<file path="config.mk">
export PLATFORM = asap7
export DESIGN_NAME = shift_rows_stream_flat
export DESIGN_NICKNAME = d
export VERILOG_FILES = /design/src/rtl/shift_rows_stream_if.sv /design/src/rtl/shift_rows_stream.sv /design/src/flat_wrapper.sv
export SDC_FILE = /design/constraint.sdc
export NUM_CORES = 1
export LEC_CHECK = 0
export BUFFER_PORTS_ARGS = -buffer_cell BUFx3_ASAP7_75t_R
export CORE_MARGIN = 1
export CORE_UTILIZATION = 50
export CORNER = BC
export CTS_BUF_LIST = BUFx4_ASAP7_75t_R BUFx8_ASAP7_75t_R
export DETAILED_ROUTE_END_ITERATION = 6
export PLACE_DENSITY = 0.76
export SETUP_SLACK_MARGIN = 5.0
export SYNTH_ARGS = -nofsm -noshare
export SYNTH_HDL_FRONTEND = slang
export SYNTH_SLANG_ARGS = --single-unit
export TNS_END_PERCENT = 100
</file>
<file path="constraint.sdc">
# times in ps, capacitances in fF
create_clock -name clk -period 330 [get_ports clk]
set_input_delay 66 -clock clk [delete_from_list [all_inputs] [get_ports clk]]
set_output_delay 66 -clock clk [all_outputs]
set_load 2 [all_outputs]
</file>
<file path="src/rtl/shift_rows_stream_if.sv">
// Byte-stream interface for the ShiftRows engine.
// Carries both the upstream handshake (in_byte/in_valid/in_ready/in_mode)
// and the downstream handshake (out_byte/out_valid/out_ready/out_last),
// plus the busy status flag.
//   master : the environment side (drives input stream, accepts output)
//   slave  : the engine side
interface shift_rows_stream_if #(
  parameter int unsigned DATA_W = 8
);
  logic [DATA_W-1:0] in_byte;
  logic              in_valid;
  logic              in_ready;
  logic              in_mode;
  logic [DATA_W-1:0] out_byte;
  logic              out_valid;
  logic              out_ready;
  logic              out_last;
  logic              busy;

  modport master (
    output in_byte, in_valid, in_mode, out_ready,
    input  in_ready, out_byte, out_valid, out_last, busy
  );

  modport slave (
    input  in_byte, in_valid, in_mode, out_ready,
    output in_ready, out_byte, out_valid, out_last, busy
  );
endinterface

</file>
<file path="src/rtl/shift_rows_stream.sv">
// Byte-serial AES ShiftRows / InvShiftRows engine with ping-pong banks.
// Ports:
//   clk  - clock, rising edge
//   rst  - asynchronous active-high reset
//   bus  - slave side of shift_rows_stream_if (input stream with per-block
//          mode, permuted output stream with last flag, busy status)
// Parameters: NB (4, 6 or 8 columns), DATA_W (symbol width).
module shift_rows_stream #(
  parameter int unsigned NB     = 4,
  parameter int unsigned DATA_W = 8
) (
  input logic               clk,
  input logic               rst,
  shift_rows_stream_if.slave bus
);
  localparam int unsigned S     = 4 * NB;
  localparam int unsigned CNT_W = $clog2(S);
  localparam int unsigned COL_W = $clog2(NB);
  localparam logic [COL_W:0]   NBW   = (COL_W+1)'(NB);
  localparam logic [CNT_W-1:0] LAST  = CNT_W'(S - 1);

  if (NB != 4 && NB != 6 && NB != 8) begin : g_bad_nb
    $error("shift_rows_stream: NB must be 4, 6 or 8");
  end

  // Row shift amount; NB=8 uses the wider 0,1,3,4 offsets
  function automatic logic [COL_W:0] f_shift(input logic [1:0] row);
    case (row)
      2'd0:    f_shift = '0;
      2'd1:    f_shift = (COL_W+1)'(1);
      2'd2:    f_shift = (NB == 8) ? (COL_W+1)'(3) : (COL_W+1)'(2);
      default: f_shift = (NB == 8) ? (COL_W+1)'(4) : (COL_W+1)'(3);
    endcase
  endfunction

  logic [DATA_W-1:0] r_mem [2][S];
  logic [1:0]        r_full;
  logic [1:0]        r_mode;
  logic              r_wr_ptr;
  logic              r_rd_ptr;
  logic [CNT_W-1:0]  r_wr_cnt;
  logic [CNT_W-1:0]  r_rd_cnt;
  logic [DATA_W-1:0] r_out_byte;
  logic              r_out_valid;
  logic              r_out_last;
  logic              r_in_ready;
  logic              r_busy;

  logic              w_wr_fire;
  logic              w_rd_fire;
  logic [1:0]        w_full_nxt;
  logic              w_wr_ptr_nxt;
  logic              w_rd_ptr_nxt;
  logic [CNT_W-1:0]  w_wr_cnt_nxt;
  logic [CNT_W-1:0]  w_rd_cnt_nxt;
  logic [1:0]        w_row;
  logic [COL_W:0]    w_col;
  logic [COL_W:0]    w_sh;
  logic [COL_W:0]    w_src;
  logic [CNT_W-1:0]  w_rd_addr;

  assign w_wr_fire = bus.in_valid && r_in_ready;
  assign w_rd_fire = r_out_valid && bus.out_ready;

  // Next pointer/counter/bank-state; write and read never target the same bank
  always_comb begin
    w_full_nxt   = r_full;
    w_wr_ptr_nxt = r_wr_ptr;
    w_rd_ptr_nxt = r_rd_ptr;
    w_wr_cnt_nxt = r_wr_cnt;
    w_rd_cnt_nxt = r_rd_cnt;
    if (w_wr_fire) begin
      if (r_wr_cnt == LAST) begin
        w_full_nxt[r_wr_ptr] = 1'b1;
        w_wr_ptr_nxt         = ~r_wr_ptr;
        w_wr_cnt_nxt         = '0;
      end else begin
        w_wr_cnt_nxt = r_wr_cnt + CNT_W'(1);
      end
    end
    if (w_rd_fire) begin
      if (r_rd_cnt == LAST) begin
        w_full_nxt[r_rd_ptr] = 1'b0;
        w_rd_ptr_nxt         = ~r_rd_ptr;
        w_rd_cnt_nxt         = '0;
      end else begin
        w_rd_cnt_nxt = r_rd_cnt + CNT_W'(1);
      end
    end
  end

  // Source address for the next output index; wraps by compare/add, no multiply
  always_comb begin
    w_row = w_rd_cnt_nxt[1:0];
    w_col = (COL_W+1)'(w_rd_cnt_nxt[CNT_W-1:2]);
    w_sh  = f_shift(w_row);
    if (r_mode[w_rd_ptr_nxt]) begin
      w_src = (w_col < w_sh) ? (w_col + NBW - w_sh) : (w_col - w_sh);
    end else begin
      w_src = ((w_col + w_sh) >= NBW) ? (w_col + w_sh - NBW) : (w_col + w_sh);
    end
    w_rd_addr = {w_src[COL_W-1:0], w_row};
  end

  // Bank storage; contents are don't-care until the bank is FULL
  always_ff @(posedge clk) begin
    if (w_wr_fire) begin
      r_mem[r_wr_ptr][r_wr_cnt] <= bus.in_byte;
    end
  end

  // Control state and registered outputs (look-ahead read of the next entry)
  always_ff @(posedge clk or posedge rst) begin
    if (rst) begin
      r_full      <= '0;
      r_mode      <= '0;
      r_wr_ptr    <= 1'b0;
      r_rd_ptr    <= 1'b0;
      r_wr_cnt    <= '0;
      r_rd_cnt    <= '0;
      r_out_byte  <= '0;
      r_out_valid <= 1'b0;
      r_out_last  <= 1'b0;
      r_in_ready  <= 1'b1;
      r_busy      <= 1'b0;
    end else begin
      if (w_wr_fire && (r_wr_cnt == '0)) begin
        r_mode[r_wr_ptr] <= bus.in_mode;
      end
      r_full      <= w_full_nxt;
      r_wr_ptr    <= w_wr_ptr_nxt;
      r_rd_ptr    <= w_rd_ptr_nxt;
      r_wr_cnt    <= w_wr_cnt_nxt;
      r_rd_cnt    <= w_rd_cnt_nxt;
      if (w_full_nxt[w_rd_ptr_nxt]) begin
        r_out_byte <= r_mem[w_rd_ptr_nxt][w_rd_addr];
      end
      r_out_valid <= w_full_nxt[w_rd_ptr_nxt];
      r_out_last  <= w_full_nxt[w_rd_ptr_nxt] && (w_rd_cnt_nxt == LAST);
      r_in_ready  <= ~w_full_nxt[w_wr_ptr_nxt];
      r_busy      <= (|w_full_nxt) || (w_wr_cnt_nxt != '0);
    end
  end

  assign bus.out_byte  = r_out_byte;
  assign bus.out_valid = r_out_valid;
  assign bus.out_last  = r_out_last;
  assign bus.in_ready  = r_in_ready;
  assign bus.busy      = r_busy;
endmodule

</file>
<file path="src/flat_wrapper.sv">
// flat-port wrapper written by rule: the top's interface ports become plain ports
module shift_rows_stream_flat 
#(
  parameter int unsigned NB     = 4,
  parameter int unsigned DATA_W = 8
)
  (clk, rst, bus_in_byte, bus_in_valid, bus_in_mode, bus_out_ready, bus_in_ready, bus_out_byte, bus_out_valid, bus_out_last, bus_busy);
  shift_rows_stream_if #(.DATA_W(DATA_W)) bus_i ();
  input logic clk;
  input logic rst;
  input wire logic [$bits(bus_i.in_byte)-1:0] bus_in_byte;
  input wire logic [$bits(bus_i.in_valid)-1:0] bus_in_valid;
  input wire logic [$bits(bus_i.in_mode)-1:0] bus_in_mode;
  input wire logic [$bits(bus_i.out_ready)-1:0] bus_out_ready;
  output wire logic [$bits(bus_i.in_ready)-1:0] bus_in_ready;
  output wire logic [$bits(bus_i.out_byte)-1:0] bus_out_byte;
  output wire logic [$bits(bus_i.out_valid)-1:0] bus_out_valid;
  output wire logic [$bits(bus_i.out_last)-1:0] bus_out_last;
  output wire logic [$bits(bus_i.busy)-1:0] bus_busy;
  assign bus_i.in_byte = bus_in_byte;
  assign bus_i.in_valid = bus_in_valid;
  assign bus_i.in_mode = bus_in_mode;
  assign bus_i.out_ready = bus_out_ready;
  assign bus_in_ready = bus_i.in_ready;
  assign bus_out_byte = bus_i.out_byte;
  assign bus_out_valid = bus_i.out_valid;
  assign bus_out_last = bus_i.out_last;
  assign bus_busy = bus_i.busy;
  shift_rows_stream #(.NB(NB), .DATA_W(DATA_W)) u_core (.clk(clk), .rst(rst), .bus(bus_i));
endmodule
</file>
## Word level (Yosys, flattened, before mapping)

Memories as Yosys holds them, arrays and structs flattened.
Index checks and enable logic that the tools add are counted.

| cells by class | value |
|---|---|
| add/subtract/negate cells | 7 |
| equal/unequal tests | 5 |
| divide/modulo/power cells | 0 |
| multiply operators | 0 |
| magnitude comparators | 11 |
| reductions and logical operators | 12 |
| mux-type cells | 34 |
| bitwise gates (word level) | 8 |
| shifts and indexed selects | 0 |

Operator list:

| operator | number |
|---|---|
| two-way mux 128 bit | 1 |
| binary-select mux 8 bit (select 4 bit) | 1 |
| demux 8 bit (select 4 bit) | 1 |
| two-way mux 8 bit | 3 |
| two-way mux 4 bit | 4 |
| two-way mux 2 bit | 7 |
| two-way mux 1 bit | 13 |
| == test 4 bit, second input constant | 3 |
| greater-or-equal comparator 5 bit, second input constant | 2 |
| inverter 4 -> 5 bit | 2 |
| adder 4 x 1 -> 4 bit, second input constant | 2 |
| < comparator 1 x 2 -> 1 bit, second input constant | 4 |
| logical AND 1 bit | 7 |
| one-hot mux 2 bit (3 select lines) | 1 |
| < comparator 5 x 1 -> 1 bit, second input constant | 1 |
| logical NOT 4 bit | 1 |
| nonzero test 4 bit | 1 |
| subtractor 2 bit | 2 |
| adder 2 x 2 -> 3 bit | 1 |
| greater-or-equal comparator 3 bit, second input constant | 1 |
| inverter 1 bit | 3 |
| adder 2 x 1 -> 2 bit, second input constant | 1 |
| AND 2 bit | 1 |
| bitwise mux 2 bit | 1 |
| 11 further kinds | 13 |

| word-level totals | value |
|---|---|
| output and inout port bits | 12 |
| bits in read-only memories | 0 |
| bits in latches | 0 |
| word-level logic and storage cells | 89 |
| register bits after elaboration | 26 |
| bits of input ports | 13 |
| memories kept | 1 |
| bits in writable memories | 256 |

Memory list:

| name | words | bits a word | read ports | clocked after memory_dff | wr ports | RTL line | source |
|---|---|---|---|---|---|---|---|
| u_core.r_mem | 2 | 128 | 1 | 0 | 1 | shift_rows_stream.sv:36 | `logic [DATA_W-1:0] r_mem [2][S];` |

## Depth between registers and ports, before layout

Gate-level depths: netlist (run 1).

| depth | value |
|---|---|
| depth after elaboration | 13 |
| mapped depth | 11 |
| mapped depth without buffers | 10 |

## Worst setup path before layout (run 1)

Ideal clock, no wire load.

| timing | value |
|---|---|
| path kind | input port to flip-flop |
| from | input bus_out_ready |
| to | register u_core.r_out_byte[7] (netlist: u_core.bus.out_byte[7]) |
| data arrival time | 260.2 ps |
| required time | 324.1 ps |
| setup time | 5.9 ps |
| stages | 11 |
| buffers on the path | 3 |
| setup slack | 63.9 ps |
| cells stage by stage | INVx2 -> OR3x1 -> BUFx6f -> NAND2x1 -> BUFx2 -> BUFx2 -> AO21x1 -> OA21x2 -> AOI221x1 -> OR4x1 -> OA211x2 |

| on the way | value |
|---|---|
| longest elaborated chain between the ends | 12 |
| elaborated cells between the ends (all ways) | 27 |
| those cells by class | add/sub (5); order compare (2); eq/ne (2); mux (14); bitwise (1); reduce/logical (2); memory (1) |

Ends and longest elaborated chain:

| what | RTL line | source |
|---|---|---|
| from (decl) | flat_wrapper.sv:14 | `input wire logic [$bits(bus_i.out_ready)-1:0] bus_out_ready;` |
| logical AND 1 bit * | shift_rows_stream.sv:63 | `assign w_rd_fire = r_out_valid && bus.out_ready;` |
| two-way mux 4 bit | shift_rows_stream.sv:81 | `if (w_rd_fire) begin` |
| == test 2 bit, or another cell as far along | shift_rows_stream.sv:28 | `case (row)` |
| one-hot mux 2 bit (3 select lines) | shift_rows_stream.sv:28 |  |
| adder 2 x 2 -> 3 bit | shift_rows_stream.sv:100 | `w_src = ((w_col + w_sh) >= NBW) ? (w_col + w_sh - NBW) : (w_col + w_sh);` |
| greater-or-equal comparator 3 bit / subtractor 2 x 1 -> 2 bit (equally long branches) | shift_rows_stream.sv:100 |  |
| two-way mux 2 bit | shift_rows_stream.sv:100 |  |
| two-way mux 2 bit | shift_rows_stream.sv:97 | `if (r_mode[w_rd_ptr_nxt]) begin` |
| inverter 4 -> 5 bit (implied by the code) | shift_rows_stream.sv:136 | `r_out_byte <= r_mem[w_rd_ptr_nxt][w_rd_addr];` |
| binary-select mux 8 bit (select 4 bit) | shift_rows_stream.sv:136 |  |
| two-way mux 8 bit (implied by the code) (2 in series) | shift_rows_stream.sv:136 |  |
| to (signal assigned) | shift_rows_stream.sv:136 |  |
| to (decl) | shift_rows_stream.sv:43 | `logic [DATA_W-1:0] r_out_byte;` |

Mark *: on every way between the ends. The rest lies on a longest branch, timed or not. The select of a mux whose other input is x is not followed.
A chain may end at the register's enable or synchronous reset.

## Worst setup path after layout (run 1)

| timing | value |
|---|---|
| from | register u_core.r_rd_cnt[2] |
| to | register u_core.r_out_byte[6] (netlist: u_core.bus.out_byte[6]) |

| on the way | value |
|---|---|
| longest elaborated chain between the ends | 13 |
| elaborated cells between the ends (all ways) | 31 |
| those cells by class | add/sub (6); order compare (2); eq/ne (3); mux (17); bitwise (1); reduce/logical (1); memory (1) |

Ends and longest elaborated chain:

| what | RTL line | source |
|---|---|---|
| from (decl) | shift_rows_stream.sv:42 | `logic [CNT_W-1:0] r_rd_cnt;` |
| from (signal assigned) | shift_rows_stream.sv:134 | `r_rd_cnt <= w_rd_cnt_nxt;` |
| == test 4 bit | shift_rows_stream.sv:82 | `if (r_rd_cnt == LAST) begin` |
| two-way mux 4 bit | shift_rows_stream.sv:82 |  |
| two-way mux 4 bit | shift_rows_stream.sv:81 |  |
| == test 2 bit, or another cell as far along | shift_rows_stream.sv:28 |  |
| one-hot mux 2 bit (3 select lines) | shift_rows_stream.sv:28 |  |
| adder 2 x 2 -> 3 bit | shift_rows_stream.sv:100 |  |
| greater-or-equal comparator 3 bit / subtractor 2 x 1 -> 2 bit (equally long branches) | shift_rows_stream.sv:100 |  |
| two-way mux 2 bit | shift_rows_stream.sv:100 |  |
| two-way mux 2 bit | shift_rows_stream.sv:97 |  |
| inverter 4 -> 5 bit (implied by the code) | shift_rows_stream.sv:136 |  |
| binary-select mux 8 bit (select 4 bit) | shift_rows_stream.sv:136 |  |
| two-way mux 8 bit (implied by the code) (2 in series) | shift_rows_stream.sv:136 |  |

Parallel ways exist; a longest one is shown, timed or not. The select of a mux whose other input is x is not followed.

==> qor.yml, run 1 <==
routing:
  vias_per_cell: 8.249
  route.detailed.drc: 0
  drt_iter0_drc: 417
  vias: 13034
  ant_nets: 0
  routed_wirelength_mm: 4.053
  wl_per_cell_um: 2.565
  first_pass_iters: 5
setup_path:
  critPathArrivalTime_ps: 373
  worstPathRequired_ps: 381
  crit_type: "register to register"
  reg2reg_from: "u_core.r_rd_cnt[2]"
  crit_slowest_cell: "DFFASRHQNx1"
  path_cells: "NOR2x2 -> AND5x2 -> XNOR2x2 -> BUFx6f -> AND2x2 -> AO221x1 -> AO221x1 -> AND4x1 -> AOI221x1"
  cp-end-kind: "register"
  worst-path-max-fanout: 73
  rrSetupSlack_ps: 9
  startpoint_type: "register"
  cpPeakStageDelay_ps: 57
  reg2reg_depth: 9
  cp_common_cell: "AO221x1"
  r2r-end: "u_core.bus.out_byte[6]"
cells_and_area:
  drive_above_1_share: 0.2535
  fin_area_um2: 202.2
  final_cell_count_no_fill: 1580
  nets: 1428
  num_antenna_cells: 0
  fill_cells: 1860
  utilization: 0.5305
  syn2layout_area_growth_pct: 4.382
power_and_ir_drop:
  ir_drop_mv: 10.06
  power.leakage_nw: 117.3
  power_density_nw_per_um2: 35410
  power.total_mw: 7.158
place:
  place_ws_ps: 19.56
  hpwl_mm: 2.508
  dpl_cell_area_um2: 193.3
  dpl.cell_count: 1523
  gp_congestion: 0.6142
  port_buffers: 24
yosys:
  synth_cells: 1440
  synth_top_area_frac: 0.3855
  synth_compound_area_frac: 0.2746
  synthDistinctLibCells: 34
  netlist_top_cells_area: "DFFHQNx1 39%, AO21x1 11%, NOR2x1 8.5%, OA21x2 7.6%, AO221x1 6.3%"
  synth_comb_area_leader: "compound AO/OA/AOI/OAI gates"
  synth-xor-area-share: 0.009260
  yosys_warnings: 1
  netlist_area_um2: 193.7
  synth_top_area_cell: "DFFHQNx1"
  synthFlopType: "DFFHQNx1"
  synthSimpleGateAreaFrac: 0.2185
  synthAdderAreaFrac: 0
  syn_avg_cell_area_um2: 0.1345
  synth_most_common_cell: "DFFHQNx1"
  async_flop_share: 0.09220
  synth_seq_cells: 282
  synth_common_cells: "256 x DFFHQNx1, 238 x AO21x1, 188 x NOR2x1"
  ys_seq_area_frac: 0.4363
flow_run:
  max-cap-violations: 0
worst_hold_path:
  hold_class: "input pin to register"
  worstHoldEndpoint: "u_core.r_mode[0]"
  hold_start: "bus_in_mode"
  hold_depth: 2
global_routing:
  globalRouteTotalUtil: 0.1012
  grt-ovfl-total: 0
  grt_pass1_wl_mm: 6.211
  grt_pass1_vias: 11330
  grt_start_max_net_pins: 74
  grt_util_m4: 0.02330
  gr-usage-m3: 0.2028
  grt_busiest_layer: "M2"
  gr-usage-m2: 0.2483
timing:
  slew_violations: 0
  fin_crit_ps: 321.3
  fin_setup_tns_ps: 0
  finClkSkew_ps: 5.373
  slew-limit-headroom: 0.6061
  setup_viol: 0
  worstMarginPinSlew_ps: 126.1
  max_clock_freq_mhz: 3112
  rsz0062_at_grt: "false"
  timing.final.ws_setup_ps: 8.688
  hold_slack_ps: 13.67
  fin_crit_sh: 0.9737
  final_hold_viol_count: 0
clocking:
  cts_buffer_depth: 3
  post_cts_resized: 0
  clkTransAtPathRegs_ps: 13
  ctsHtreeMaxLevel: 2
  cts_buffers: 34
  cts_hold_buf: 0
  clkSinkCount: 282
  clk_latency_ps: 70
  cts.root.buffer_cell: "BUFx4"
  cts_setup_buffers: 0
  cts_tree: "done"
outcome:
  status: "finished, final reports clean"
die:
  num_rows: 72
  die_w_um: 21.68
  die_area_um2: 470.0
  core_area_um2: 381.1
  die_h_um: 21.68
  start_util: 0.5082
  io_pins: 25
[worst max-delay path by stage]
stage / start / endpoint / depth (start not counted) / slack (ps)
5_1_grt: u_core.r_rd_cnt[2] / u_core.bus.out_byte[6] / 9 / 9
3_3_place_gp: bus_out_ready / u_core.bus.out_byte[4] / 10 / 22
4_1_cts: u_core.r_rd_cnt[2] / u_core.bus.out_byte[5] / 10 / 23
3_5_place_dp: bus_out_ready / u_core.bus.out_byte[5] / 10 / 20
2_1_floorplan: bus_out_ready / u_core.bus.out_byte[7] / 11 / 64
6_report: u_core.r_rd_cnt[2] / u_core.bus.out_byte[6] / 9 / 9
[cells in the final DEF (no fill, tap or decap), types with 15 or more instances in the layout]
master       synthesis  final
AND2x2              88     88
AND3x1              62     62
AO21x1             238    238
AO221x1             84     84
BUFx3                3     35
BUFx4                0     15
BUFx8                0     42
DFFASRHQNx1         26     26
DFFHQNx1           256    256
INVx1               31     31
NAND2x1            102    102
NOR2x1             188    188
OA21x2             145    145
TIEHIx1              1     26
[flip-flops by register name, summed over array words and instances (netlist names), 2 cells and up]
signal / flops
u_core.bus.out_byte: 8
u_core.r_full: 2
u_core.r_mem: 256
u_core.r_mode: 2
u_core.r_rd_cnt: 4
u_core.r_wr_cnt: 4
[report_power, final]
| part | switching, mW | leakage, nW | internal (mW) |
|---|---|---|---|
| clock | 0.453 | 7.53 | 0.676 |
| combinational | 1.58 | 71.3 | 1.78 |
| sequential | 0.405 | 38.4 | 2.26 |
| total | 2.44 | 117 | 4.72 |
[logic make-up after synthesis]
family                 after synthesis
XOR/XNOR                            11
other                                1
AND/OR/NAND/NOR                    477
AO/OA/AOI/OAI                      502
flip-flops                         282
buffers and inverters              167
[cell type report]
class                   count  area, um^2  area share
multi-input cells         990       97.26      0.4811
flip-flops and latches    282       84.51      0.4180
tie cells                  26       1.137    0.005626
repair buffers             45       4.520     0.02236
well taps                 144       4.199     0.02077
inverters                  36       1.648    0.008150
clock buffers              57       8.879     0.04392
[routing by layer]
metal / wire, um / part of all wire / vias up
M2: 1525 / 0.38 / 7148
M3: 1955 / 0.48 / 866
M6: 2 / 0.00049 / 0
M7: 0 / 0 / -
M4: 474 / 0.12 / 90
M5: 94 / 0.023 / 2
M1: - / - / 4928
[worst max-delay path, delay by kind of cell, from the launching register on]
kind                   cells  cell delay, ps
flip-flops                 1              57
AND/OR/NAND/NOR            4              99
AO/OA/AOI/OAI              3              56
XOR/XNOR                   1              30
buffers and inverters      1              24
(Power assumes the default switching activity.)
==> run 2: changes to the inputs <==
--- a/config.mk
+++ b/config.mk
@@ -7,11 +7,11 @@
 export LEC_CHECK = 0
 export BUFFER_PORTS_ARGS = -buffer_cell BUFx3_ASAP7_75t_R
 export CORE_MARGIN = 1
-export CORE_UTILIZATION = 50
+export CORE_UTILIZATION = 64
 export CORNER = BC
 export CTS_BUF_LIST = BUFx4_ASAP7_75t_R BUFx8_ASAP7_75t_R
 export DETAILED_ROUTE_END_ITERATION = 6
-export PLACE_DENSITY = 0.76
+export PLACE_DENSITY = 0.91
 export SETUP_SLACK_MARGIN = 5.0
 export SYNTH_ARGS = -nofsm -noshare
 export SYNTH_HDL_FRONTEND = slang
==> run 2 against run 1 <==
  * Die area shrank 20%
  * Sequential share of layout area grew 0.28 points
  * Sequential cell count is the same
  * Core utilization grew 14 points
  * Hold slack lost 8.4 ps
  * Non-clock buffer count shrank 2
  * Largest power group unchanged
  * Highest routed layer is now M5
==> qor.yml, run 2 (synthesis results as in run 1) <==
outcome:
  status: "finished, final reports clean"
power_and_ir_drop:
  power_frac_comb: 0.474
  power.leakage_nw: 116.3
  ir_drop_mv: 11.95
  p_sw_mw: 2.472
  clock_power_share: 0.150
  switching_share: 0.3477
  p_int_mw: 4.637
  power.total_mw: 7.110
  power_density_nw_per_um2: 35400
  p_seq_frac: 0.376
clocking:
  clk_latency_ps: 78
  ctsHtreeMaxLevel: 1
  cts_setup_buffers: 0
  cts_buffers: 31
  clkSinkCount: 282
  cts_buffer_depth: 3
  cts_tree: "done"
  clkTransAtPathRegs_ps: 13
  cts.root.buffer_cell: "BUFx4"
setup_path:
  cp-startpoint: "u_core.r_rd_cnt[2]"
  reg2reg_depth: 9
  crit_type: "register to register"
  cp-end-kind: "register"
  worstPathRequired_ps: 397
  worst-path-max-fanout: 73
  rrSetupSlack_ps: 5
  startpoint_type: "register"
  setup.worst_path.end: "u_core.bus.out_byte[4]"
  critPathArrivalTime_ps: 392
  reg2reg_from: "u_core.r_rd_cnt[2]"
  r2r-end: "u_core.bus.out_byte[4]"
timing:
  slew_violations: 0
  rsz0062_at_grt: "false"
  worstMarginPinSlew_ps: 136.3
  max_clock_freq_mhz: 3079
  fin_setup_tns_ps: 0
  fin_crit_ps: 324.8
  hold_slack_ps: 5.305
  fin_crit_sh: 0.9843
  slew-limit-headroom: 0.5741
  final_hold_viol_count: 0
  finClkSkew_ps: 7.312
  setup_viol: 0
cells_and_area:
  nets: 1423
  multi_input_area_um2: 97.34
  regMostFlops: "u_core.r_mem"
  seqCellArea_um2: 84.51
  final_common_cell: "DFFHQNx1"
  largest_reg_flops: 256
  mostFrequentLayoutCells: "256 x DFFHQNx1, 238 x AO21x1, 188 x NOR2x1"
  syn2layout_area_growth_pct: 3.697
  drive_above_1_share: 0.2510
  num_antenna_cells: 0
  fill_cells: 1401
global_routing:
  grt_start_max_net_pins: 74
  globalRouteTotalUtil: 0.1256
  grt_pass1_vias: 11431
  grt-ovfl-total: 0
  grt_pass1_wl_mm: 6.205
routing:
  ant_nets: 0
  wl_m2_mm: 1.439
  first_pass_iters: 5
  wl_per_cell_um: 2.581
  route.m4.wl_um: 597
  vias: 13278
  routed_wirelength_mm: 4.032
  maxUsedRoutingLayer: "M5"
  vias_per_cell: 8.501
  route.detailed.drc: 0
  drt_iter0_drc: 592
  m3WireLength_mm: 1.930
place:
  hpwl_mm: 2.519
  gp_congestion: 0.6261
  port_buffers: 24
die:
  io_pins: 25
  start_util: 0.6466
  core_area_um2: 299.5
  num_rows: 64
  die_area_um2: 376.2
  die_h_um: 19.40
  die_w_um: 19.40
flow_run:
  max-cap-violations: 0
worst_hold_path:
  hold_class: "input pin to register"
-- run 2: cell types whose count changed in the layout (fill, tap and decap cells not counted) --
cell     delta
INVx2       +6
BUFx4       -5
BUFx8       -4
BUFx6f      -2
AND2x2      -1
AND2x4      +1
INVx1       +1
INVx3       +1
INVx5       +1
XNOR2x1     +1
XNOR2x2     -1
-- run 2: through the flow --
stage                     setup slack (ps)  std cells  utilization  area (um^2)
after floorplan                      63.86       1465            -        194.8
after global placement               33.92       1505       0.6428        192.5
after detailed placement             33.46       1505       0.6428        192.5
after CTS                            32.77       1562       0.6703        200.8
after global routing                 11.09       1562       0.6705        200.8
final                                5.191       1562       0.6705        200.8
-- run 2: worst max-delay path, cell delays in order (launching register included) --
cell and delay (ps):
DFFASRHQNx1 58, NOR2x2 18, AND5x2 33, XNOR2x1 20, BUFx6f 29, AND2x2 29, AO221x1 16, AOI221x1 17
OR4x1 28, OA211x2 26
-- run 2: how the worst min path moves through the flow --
stage | from | end | slack, ps | cells past startpoint
after floorplan | u_core.r_full[0] | u_core.r_full[0] | 42 | 1
after global placement | u_core.r_mem[0][97] | u_core.r_mem[0][97] | 44 | 2
after detailed placement | u_core.r_mem[0][1] | u_core.r_mem[0][1] | 44 | 2
after CTS | bus_in_mode | u_core.r_mode[0] | 4 | 2
after global routing | bus_in_mode | u_core.r_mode[0] | 2 | 2
final | bus_in_mode | u_core.r_mode[0] | 5 | 2
-- run 2: power by group through the flow --
stage	registers, mW	clock network (mW)	logic [mW]
after floorplan	2.64	0	3.04
after global placement	2.70	0	3.28
after detailed placement	2.71	0	3.31
after CTS	2.67	1.06	3.33
after global routing	2.70	1.10	3.48
final	2.67	1.06	3.37
-- run 2: per-layer routing --
metal  vias to the layer above  track usage
M7                           -            0
M4                          89      0.02602
M1                        4920            -
M2                        7184       0.3196
M3                        1085       0.2491
M5                           0      0.01563
M6                           0            0
-- run 2: final cells by class --
type | instances | area share
inverter | 36 | 0.008204
tie | 26 | 0.005663
sequential | 282 | 0.4208
clock buffer | 48 | 0.03819
multi-input combinational | 990 | 0.4847
tap | 128 | 0.01859
clock inverter | 9 | 0.002831
timing repair buffer | 43 | 0.02105
-- run 2: repair_timing --
item / in CTS / in global routing
setup endpoints to repair: 0 / 8
hold buffers: 0 / 0
hold endpoints to repair: 0 / 0
resized for setup: 0 / 1
==> run 3: changes to the inputs <==
--- a/config.mk
+++ b/config.mk
@@ -6,6 +6,7 @@
 export NUM_CORES = 1
 export LEC_CHECK = 0
 export BUFFER_PORTS_ARGS = -buffer_cell BUFx3_ASAP7_75t_R
+export CORE_ASPECT_RATIO = 2
 export CORE_MARGIN = 1
 export CORE_UTILIZATION = 64
 export CORNER = BC
==> run 3 against run 2 <==
  * Sequential power barely moved
  * Core utilization rose by 0.48 points
  * Cell count rose by 2.6%
  * Via count fell by 1.9%
  * Power fell by 1.2%
  * Global-route usage barely moved
  * Non-clock buffer count did not move
  * Clock skew fell by 1.2 ps
==> qor.yml, run 3 (synthesis results as in run 1) <==
routing:
  wl_per_cell_um: 2.499
  m3WireLength_mm: 2.220
  ant_nets: 0
  route.detailed.drc: 0
  vias: 13024
  routed_wirelength_mm: 4.006
  route.m4.wl_um: 437
  wl_m2_mm: 1.238
  vias_per_cell: 8.125
  first_pass_iters: 4
  drt_iter0_drc: 414
setup_path:
  rrSetupSlack_ps: 25
  worst-path-max-fanout: 58
  crit_slowest_cell: "DFFASRHQNx1"
  cp-end-kind: "register"
  worstPathRequired_ps: 390
  critPathArrivalTime_ps: 364
  reg2reg_from: "u_core.r_rd_cnt[2]"
  cp_num_cells: 9
  crit_type: "register to register"
  path_buf_inv: 1
  cp_top_family: "simple AND/OR/NAND/NOR gates"
  cpPeakStageDelay_ps: 57
  r2r-end: "u_core.bus.out_byte[7]"
  setup.worst_path.end: "u_core.bus.out_byte[7]"
  reg2reg_depth: 9
  path_cells: "NOR2x2 -> AND5x2 -> XNOR2x1 -> BUFx6f -> AND2x2 -> AO221x1 -> AOI221x1 -> OR4x1 -> OA211x2"
  startpoint_type: "register"
  cp-startpoint: "u_core.r_rd_cnt[2]"
timing:
  worstMarginPinSlew_ps: 169.2
  fin_crit_ps: 304.7
  finClkSkew_ps: 6.111
  max_clock_freq_mhz: 3281
  setup_viol: 0
  rsz0062_at_grt: "false"
  fin_setup_tns_ps: 0
  slew_violations: 0
  final_hold_viol_count: 0
  fin_crit_sh: 0.9235
  slew-limit-headroom: 0.4712
global_routing:
  globalRouteTotalUtil: 0.1260
  grt_util_m4: 0.01796
  grt_pass1_vias: 11899
  gr-usage-m3: 0.2997
  grt_busiest_layer: "M3"
  gr-usage-m2: 0.2572
  grt-ovfl-total: 0
  grt_start_max_net_pins: 65
  grt_pass1_wl_mm: 6.227
clocking:
  clk_latency_ps: 66
  cts_setup_buffers: 0
  cts_buffer_depth: 3
  ctsHtreeMaxLevel: 1
  cts_tree: "done"
  clkTransAtPathRegs_ps: 15
  cts_hold_buf: 0
  clkSinkCount: 282
  cts_buffers: 27
  post_cts_resized: 0
  cts.root.buffer_cell: "BUFx8"
cells_and_area:
  num_antenna_cells: 0
  drive_above_1_share: 0.2460
  multi_input_area_um2: 97.28
  fill_cells: 1447
  seqCellArea_um2: 84.51
  regMostFlops: "u_core.r_mem"
  nets: 1419
  mostFrequentLayoutCells: "256 x DFFHQNx1, 238 x AO21x1, 188 x NOR2x1"
  final_common_cell: "DFFHQNx1"
  largest_reg_flops: 256
  fin_area_um2: 201.1
  syn2layout_area_growth_pct: 3.862
power_and_ir_drop:
  power_density_nw_per_um2: 34930
  ir_drop_mv: 10.87
  power.leakage_nw: 115.3
die:
  start_util: 0.6502
  die_area_um2: 380.4
  die_h_um: 26.60
  core_area_um2: 297.9
  num_rows: 90
  die_w_um: 14.30
  io_pins: 25
place:
  dpl_cell_area_um2: 194.0
  gp_congestion: 0.5906
  hpwl_mm: 2.639
  port_buffers: 24
outcome:
  status: "finished, final reports clean"
flow_run:
  max-cap-violations: 0
worst_hold_path:
  hold_class: "input pin to asynchronous set/reset pin"
-- run 3: how the worst min path moves through the flow --
stage | from | to
6_report | rst | u_core.bus.out_byte[7]
5_1_grt | rst | u_core.bus.out_byte[7]
4_1_cts | rst | u_core.bus.out_byte[7]
3_5_place_dp | u_core.r_mem[0][19] | u_core.r_mem[0][19]
3_3_place_gp | u_core.r_mem[0][18] | u_core.r_mem[0][18]
2_1_floorplan | u_core.r_full[0] | u_core.r_full[0]
-- run 3: final cells by class --
cell class,instances,area share
Clock buffer,42,0.03400
Clock inverter,4,0.001305
Inverter,36,0.008191
Multi-Input combinational cell,990,0.4836
Sequential cell,282,0.4201
Tap cell,180,0.02609
Tie cell,26,0.005654
Timing Repair Buffer,43,0.02102
-- run 3: metrics by stage --
stage                     hold slack (ps)    util  total power, mW  worst slack [ps]  cells
after floorplan                     42.00       -            5.675             63.86   1465
after global placement              44.12  0.6514            5.995             26.46   1557
after detailed placement            44.14  0.6514            6.041             23.87   1557
after CTS                           12.77  0.6753            6.979             29.81   1603
after global routing                12.80  0.6753            7.191             18.05   1603
final                               13.40  0.6753            7.026             25.26   1603
-- run 3: worst reg2reg max path: stages (launching register included) --
cell and delay [ps]:
DFFASRHQNx1 57, NOR2x2 17, AND5x2 43, XNOR2x1 27, BUFx6f 31, AND2x2 39
AO221x1 15, AOI221x1 17, OR4x1 28, OA211x2 27
-- run 3: power by group --
part           switching [mW]  leakage, nW  internal, mW
Clock                   0.442         6.02         0.531
Combinational            1.61         70.8          1.78
Sequential              0.410         38.4          2.26
-- run 3: layer usage --
layer,part of all wire,up-vias
M1,-,4904
M2,0.31,7094
M5,0.027,2
M4,0.11,98
M7,0,-
M6,0,0
M3,0.55,926
